==> config.mk <==
export PLATFORM = asap7
export DESIGN_NAME = nexus_nonce_scheduler
export DESIGN_NICKNAME = d
export VERILOG_FILES = /design/src/rtl/nexus_pkg.sv /design/src/rtl/nexus_found_fifo.sv /design/src/rtl/nexus_nonce_scheduler.sv
export SDC_FILE = /design/constraint.sdc
export NUM_CORES = 2
export LEC_CHECK = 0
export BUFFER_PORTS_ARGS = -buffer_cell BUFx2_ASAP7_75t_R
export CAP_MARGIN = 20
export CELL_PAD_IN_SITES_DETAIL_PLACEMENT = 2
export CELL_PAD_IN_SITES_GLOBAL_PLACEMENT = 2
export CORE_MARGIN = 1
export CORE_UTILIZATION = 44
export CORNER = TC
export DETAILED_ROUTE_END_ITERATION = 12
export GPL_TIMING_DRIVEN = 0
export PLACE_DENSITY = 0.89
export SETUP_SLACK_MARGIN = 40.0
export SYNTH_ARGS = -nofsm -noshare
export SYNTH_HDL_FRONTEND = slang
export SYNTH_SLANG_ARGS = --single-unit
==> constraint.sdc <==
# times in ps, capacitances in fF
create_clock -name clk -period 850 [get_ports clk]
set_input_delay 170 -clock clk [delete_from_list [all_inputs] [get_ports clk]]
set_output_delay 170 -clock clk [all_outputs]
set_load 0.5 [all_outputs]
==> src/rtl/nexus_pkg.sv <==
// Shared constants for the Nexus SK1024 nonce scheduler.
// The pipeline depth is derived from the Skein/Keccak stage counts.
package nexus_pkg;

    localparam int unsigned SKEINRNDSTAGES     = 4;
    localparam int unsigned SKEINKEYSTAGES     = 2;
    localparam int unsigned SKEINROUNDS        = 20;
    localparam int unsigned SKEINKEYINJECTIONS = 21;
    localparam int unsigned KECCAKRNDSTAGES    = 2;
    localparam int unsigned KECCAKROUNDS       = 24;

    localparam int unsigned SKEINBLKSTAGES  = SKEINRNDSTAGES * SKEINROUNDS
                                            + SKEINKEYSTAGES * SKEINKEYINJECTIONS;
    localparam int unsigned KECCAKBLKSTAGES = KECCAKRNDSTAGES * KECCAKROUNDS;

    // Two Skein blocks, three Keccak blocks, plus input/output registers.
    localparam int unsigned NEXUS_PIPE_DEPTH = 2 * SKEINBLKSTAGES + 3 * KECCAKBLKSTAGES + 2;
    localparam int unsigned NEXUS_NONCE_W    = 64;
    localparam int unsigned NEXUS_RESULT_W   = 64;
    localparam int unsigned NEXUS_FIFO_DEPTH = 4;
    localparam int unsigned NEXUS_DROP_W     = 16;

    // Pointer width that stays legal for a depth of 1.
    function automatic int unsigned clog2_min1(input int unsigned v);
        return (v <= 1) ? 1 : $clog2(v);
    endfunction

endpackage

==> src/rtl/nexus_found_fifo.sv <==
// First-word-fall-through FIFO holding found nonces until the miner pops them.
// Push while full is accepted only when a pop happens in the same cycle.
module nexus_found_fifo
    import nexus_pkg::*;
#(
    parameter int unsigned W     = NEXUS_NONCE_W,
    parameter int unsigned DEPTH = NEXUS_FIFO_DEPTH
) (
    input  logic         clk,
    input  logic         rst,
    input  logic         clr,
    input  logic         push,
    input  logic         pop,
    input  logic [W-1:0] din,
    output logic [W-1:0] head_c,
    output logic         full_c,
    output logic         empty_c
);

    localparam int unsigned AW = clog2_min1(DEPTH);
    localparam int unsigned CW = $clog2(DEPTH + 1);

    logic [W-1:0]  mem_q [DEPTH];
    logic [W-1:0]  mem_d [DEPTH];
    logic [AW-1:0] wr_ptr_q, wr_ptr_d;
    logic [AW-1:0] rd_ptr_q, rd_ptr_d;
    logic [CW-1:0] count_q, count_d;
    logic          do_push_c;
    logic          do_pop_c;

    assign full_c    = (count_q == CW'(DEPTH));
    assign empty_c   = (count_q == '0);
    assign head_c    = mem_q[rd_ptr_q];
    assign do_pop_c  = pop && !empty_c;
    assign do_push_c = push && (!full_c || do_pop_c);

    // Pointer/count update; DEPTH is a power of two so pointers wrap naturally.
    always_comb begin
        mem_d    = mem_q;
        wr_ptr_d = wr_ptr_q;
        rd_ptr_d = rd_ptr_q;
        count_d  = count_q;
        if (clr) begin
            wr_ptr_d = '0;
            rd_ptr_d = '0;
            count_d  = '0;
        end else begin
            if (do_push_c) begin
                mem_d[wr_ptr_q] = din;
                wr_ptr_d        = wr_ptr_q + AW'(1);
            end
            if (do_pop_c) begin
                rd_ptr_d = rd_ptr_q + AW'(1);
            end
            count_d = count_q + CW'(do_push_c) - CW'(do_pop_c);
        end
    end

    always_ff @(posedge clk) begin
        if (rst) begin
            for (int i = 0; i < int'(DEPTH); i++) begin
                mem_q[i] <= '0;
            end
            wr_ptr_q <= '0;
            rd_ptr_q <= '0;
            count_q  <= '0;
        end else begin
            mem_q    <= mem_d;
            wr_ptr_q <= wr_ptr_d;
            rd_ptr_q <= rd_ptr_d;
            count_q  <= count_d;
        end
    end

endmodule

==> src/rtl/nexus_nonce_scheduler.sv <==
// Issues consecutive nonces into the SK1024 pipeline, tracks in-flight slots and
// queues nonces whose retiring result is at or below the per-work target.
module nexus_nonce_scheduler
    import nexus_pkg::*;
#(
    parameter int unsigned PIPE_DEPTH = NEXUS_PIPE_DEPTH,
    parameter int unsigned NONCE_W    = NEXUS_NONCE_W,
    parameter int unsigned RESULT_W   = NEXUS_RESULT_W,
    parameter int unsigned FIFO_DEPTH = NEXUS_FIFO_DEPTH,
    parameter int unsigned DROP_W     = NEXUS_DROP_W
) (
    input  logic                clk,
    input  logic                HashRst,
    input  logic                WorkLoad,
    input  logic [NONCE_W-1:0]  StartNonce,
    input  logic [RESULT_W-1:0] Target,
    input  logic                Run,
    output logic [NONCE_W-1:0]  NonceOut,
    output logic                NonceValid,
    input  logic [RESULT_W-1:0] ResultIn,
    output logic [NONCE_W-1:0]  FoundNonce,
    output logic                FoundValid,
    input  logic                FoundReady,
    output logic                FoundOverflow,
    output logic [DROP_W-1:0]   DropCount,
    output logic                Exhausted,
    output logic                Idle
);

    localparam int unsigned IW = $clog2(PIPE_DEPTH + 1);

    logic [NONCE_W-1:0]    issue_ctr_q, issue_ctr_d;
    logic [NONCE_W-1:0]    retire_ctr_q, retire_ctr_d;
    logic [RESULT_W-1:0]   target_q, target_d;
    logic [NONCE_W-1:0]    nonce_out_q, nonce_out_d;
    logic                  nonce_valid_q, nonce_valid_d;
    logic                  exhausted_q, exhausted_d;
    logic                  overflow_q, overflow_d;
    logic [DROP_W-1:0]     drop_cnt_q, drop_cnt_d;
    logic [IW-1:0]         in_flight_q, in_flight_d;
    logic [PIPE_DEPTH-1:0] valid_sr_q, valid_sr_d;
    logic                  idle_q, idle_d;

    logic                  issue_c;
    logic                  retire_c;
    logic                  hit_c;
    logic                  fifo_push_c;
    logic                  fifo_pop_c;
    logic [NONCE_W-1:0]    fifo_head_c;
    logic                  fifo_full_c;
    logic                  fifo_empty_c;

    assign issue_c  = Run && !exhausted_q && !WorkLoad;
    assign retire_c = valid_sr_q[PIPE_DEPTH-1];
    assign hit_c    = retire_c && (ResultIn <= target_q);

    // Next-state: WorkLoad discards all tracking of the previous work.
    always_comb begin
        issue_ctr_d   = issue_ctr_q;
        retire_ctr_d  = retire_ctr_q;
        target_d      = target_q;
        nonce_out_d   = nonce_out_q;
        nonce_valid_d = 1'b0;
        exhausted_d   = exhausted_q;
        overflow_d    = overflow_q;
        drop_cnt_d    = drop_cnt_q;
        in_flight_d   = in_flight_q;
        valid_sr_d    = {valid_sr_q[PIPE_DEPTH-2:0], nonce_valid_q};
        fifo_push_c   = 1'b0;
        fifo_pop_c    = 1'b0;

        if (WorkLoad) begin
            issue_ctr_d  = StartNonce;
            retire_ctr_d = StartNonce;
            target_d     = Target;
            exhausted_d  = 1'b0;
            overflow_d   = 1'b0;
            drop_cnt_d   = '0;
            in_flight_d  = '0;
            valid_sr_d   = '0;
        end else begin
            if (issue_c) begin
                nonce_out_d   = issue_ctr_q;
                nonce_valid_d = 1'b1;
                // The all-ones nonce is the last one; the counter never wraps.
                if (issue_ctr_q == '1) begin
                    exhausted_d = 1'b1;
                end else begin
                    issue_ctr_d = issue_ctr_q + NONCE_W'(1);
                end
            end
            if (retire_c) begin
                retire_ctr_d = retire_ctr_q + NONCE_W'(1);
            end
            in_flight_d = in_flight_q + IW'(nonce_valid_q) - IW'(retire_c);
            fifo_pop_c  = FoundReady && !fifo_empty_c;
            fifo_push_c = hit_c;
            if (hit_c && fifo_full_c && !fifo_pop_c) begin
                overflow_d = 1'b1;
                if (drop_cnt_q != '1) begin
                    drop_cnt_d = drop_cnt_q + DROP_W'(1);
                end
            end
        end

        idle_d = !nonce_valid_d && (in_flight_d == '0) && (!Run || exhausted_d);
    end

    always_ff @(posedge clk) begin
        if (HashRst) begin
            issue_ctr_q   <= '0;
            retire_ctr_q  <= '0;
            target_q      <= '0;
            nonce_out_q   <= '0;
            nonce_valid_q <= 1'b0;
            exhausted_q   <= 1'b0;
            overflow_q    <= 1'b0;
            drop_cnt_q    <= '0;
            in_flight_q   <= '0;
            valid_sr_q    <= '0;
            idle_q        <= 1'b1;
        end else begin
            issue_ctr_q   <= issue_ctr_d;
            retire_ctr_q  <= retire_ctr_d;
            target_q      <= target_d;
            nonce_out_q   <= nonce_out_d;
            nonce_valid_q <= nonce_valid_d;
            exhausted_q   <= exhausted_d;
            overflow_q    <= overflow_d;
            drop_cnt_q    <= drop_cnt_d;
            in_flight_q   <= in_flight_d;
            valid_sr_q    <= valid_sr_d;
            idle_q        <= idle_d;
        end
    end

    nexus_found_fifo #(
        .W     (NONCE_W),
        .DEPTH (FIFO_DEPTH)
    ) u_found_fifo (
        .clk     (clk),
        .rst     (HashRst),
        .clr     (WorkLoad),
        .push    (fifo_push_c),
        .pop     (fifo_pop_c),
        .din     (retire_ctr_q),
        .head_c  (fifo_head_c),
        .full_c  (fifo_full_c),
        .empty_c (fifo_empty_c)
    );

    assign NonceOut      = nonce_out_q;
    assign NonceValid    = nonce_valid_q;
    assign FoundNonce    = fifo_head_c;
    assign FoundValid    = !fifo_empty_c;
    assign FoundOverflow = overflow_q;
    assign DropCount     = drop_cnt_q;
    assign Exhausted     = exhausted_q;
    assign Idle          = idle_q;

endmodule

==> flow_summary.toml <==
[clock_network]
cts_tree = "built"
clk_path_buf_depth = 3
htree_num_levels = 2
clockRootBuffer = "BUFx8"
cts_resized = 0
clk_pin_slew_ps = 18
cts_inserted_buffers = 50
ctsHoldBuffers = 0
clock-sinks = 938
clk_latency_ps = 114
cts_setup_buffers = 0

[timing]
rsz0062_at_grt = "false"
slew_headroom = 0.6255
fin_crit_sh = 0.6741
max_freq_mhz = 1745
setup_viol = 0
worst_slew_pin_slew_ps = 119.8
final.setup.tns_ps = 0
period_needed_ps = 573.0
finalWorstSetupSlack_ps = 277.0
finClkSkew_ps = 14.34
drv_slew = 0
hold_viol_final = 0

[synthesis]
syn-num-nets = 4283
avgSynthCellArea_sq_um = 0.1384
synth_xor_area_frac = 0.02355
ys_seq_area_frac = 0.4838
synth-simple-area-share = 0.1945
synthAdderAreaFrac = 0.002811
netlist_area_sq_um = 565.3
ys_seq_elements = 938
synth_comb_area_leader = "compound AO/OA/AOI/OAI gates"
yosysWarnings = 1
yosys.cell_types.count = 41
synth-compound-area-share = 0.2310
ys_async_sr_fraction = 0
synthCells = 4084
synth_flop_cell = "DFFHQNx1"

[drt]
dr.pass1.iters = 4
vias = 38230
drtIter0Drc = 865
drcViolationCount = 0
m4_length_mm = 1.431
ant_nets = 0
vias_per_cell = 7.879
wl_m3_mm = 7.179
top_layer_used = "M6"
wl_m2_mm = 6.012
post_drt_wl_per_cell_um = 3.113
totalWireLength_mm = 15.10

[final_layout]
stdcell_count = 4852
final_core_util = 0.4878
multi_input_area_sq_um = 255.5
diodes = 0
finalNetCount = 4679
synthToLayoutAreaGrowth_pct = 10.09
seq_area_sq_um = 273.5
final_layout_size_suffix_gt1_frac = 0.2875
fillers = 7948

[die]
row_count = 132
start_util = 0.4430
core_region_area_sq_mm = 0.001276
fp.dieW_um = 37.84
die_height_um = 37.84
die_area_sq_mm = 0.001432
num_io_pins = 346

[place]
place_worst_setup_slack_ps = 178.2
gp_congestion = 0.6247
dp_cells = 4759
port_buffers = 344
hpwlAfterDp_mm = 11.52

[global_routing]
track_usage = 0.1235
overflow = 0
grt_pass1_vias = 36980
grt_pass1_wl_mm = 22.05
grt_max_degree = 27

[worst_setup_path]
cp_data_arrival_time_ps = 403
path_max_fanout = 10
crit_type = "flip-flop to output pin"
cp-start-kind = "flip-flop"
crit_required_ps = 680
cp-end-kind = "output pin"
rrSetupSlack_ps = 291

[hold_path]
hold_path_class = "flip-flop to flip-flop"

[run]
cap_violations = 0

[status]
outcome = "finished clean"

[pwr]
power_density_mw_per_mm2 = 4088
ir_drop_uv = 2130
power.leakage_nw = 537.7
worst max-delay path, stage by stage (launching register included):
cell and delay (ps):
DFFHQNx1 51, BUFx2 36, BUFx2 49, BUFx2 55, NAND2x1 14, OA211x2 37, AO21x1 24, BUFx2 22
report_power, final:
part / switching (W) / leakage [nW] / internal (W)
sequential: 0.0000257 / 207 / 0.00133
clock: 0.000479 / 32.4 / 0.000483
combinational: 0.000124 / 298 / 0.000102
total: 0.000628 / 538 / 0.00192
final cells by class:
type | count | share of cell area
timing repair buffer | 344 | 0.04029
tap | 331 | 0.01551
sequential | 938 | 0.4395
clock buffer | 73 | 0.03043
inverter | 293 | 0.02059
buffer | 320 | 0.03776
multi-input combinational | 2533 | 0.4105
clock inverter | 20 | 0.005435
logic make-up after synthesis:
| kind of cell | Yosys count |
|---|---|
| adders and majority gates | 11 |
| and+or+nand+nor | 1222 |
| AOI/OAI and AO/OA | 1217 |
| DFF | 938 |
| xor gates and xnor gates | 83 |
| buffers and inverters | 613 |
cell usage after synthesis (27+ instances only):
master / count / area, sq um
OA21x2: 96 / 9.798
BUFx2: 310 / 22.60
AND2x2: 46 / 4.024
AND4x1: 27 / 2.756
AO21x1: 441 / 38.58
XOR2x2: 47 / 7.538
XNOR2x2: 36 / 5.774
INVx1: 293 / 12.82
OR3x1: 149 / 13.03
AOI21x1: 309 / 36.04
NAND2x1: 277 / 24.23
NOR2x1: 527 / 46.10
DFFHQNx1: 938 / 273.5
AND3x1: 45 / 3.937
OAI21x1: 43 / 5.016
OA211x2: 254 / 29.63
OR2x2: 36 / 3.149
OR4x1: 75 / 7.655
routing by layer:
metal	vias up	global-route usage
M7	-	0
M2	21520	0.2838
M5	4	0.02638
M6	0	0
M3	1863	0.2506
M1	14550	-
M4	302	0.04249
cell usage in the layout (no fill, tap or decap), types with 96 or more instances in the layout:
cell type	count
NOR2x1	527
DFFHQNx1	938
AO21x1	441
INVx1	293
BUFx2	661
OA21x2	96
AOI21x1	309
NAND2x1	277
OA211x2	254
OR3x1	149
state kept, by name (all words and copies together), names as in the netlist, 2 cells and up:
name                   flops
target_q                  64
u_found_fifo.rd_ptr_q      2
issue_ctr_q               64
valid_sr_q               390
NonceOut                  64
retire_ctr_q              64
DropCount                 16
in_flight_q                9
u_found_fifo.mem_q       256
u_found_fifo.count_q       3
u_found_fifo.wr_ptr_q      2
worst paths after layout:
path | start | endpoint | cells past startpoint
max | u_found_fifo.rd_ptr_q[0]$_SDFFE_PP0P_ | FoundNonce[56] | 7
min | valid_sr_q[125]$_SDFF_PP0_ | valid_sr_q[126]$_SDFF_PP0_ | 1
max reg2reg | issue_ctr_q[14]$_SDFFE_PP0P_ | issue_ctr_q[58]$_SDFFE_PP0P_ | 11
min reg2reg | valid_sr_q[125]$_SDFF_PP0_ | valid_sr_q[126]$_SDFF_PP0_ | 1
stage by stage:
| step | instance area (sq um) | power, W | hold WS, ps |
|---|---|---|---|
| after global placement | 600.0 | 0.001623 | 49.05 |
| after detailed placement | 600.0 | 0.001627 | 49.44 |
| after global routing | 622.4 | 0.002595 | 41.55 |
| after CTS | 622.4 | 0.002553 | 38.83 |
| final | 622.4 | 0.002544 | 38.84 |
| after floorplan | 565.3 | 0.001562 | 48.86 |
Note: power is estimated with default switching activity, not from simulation.
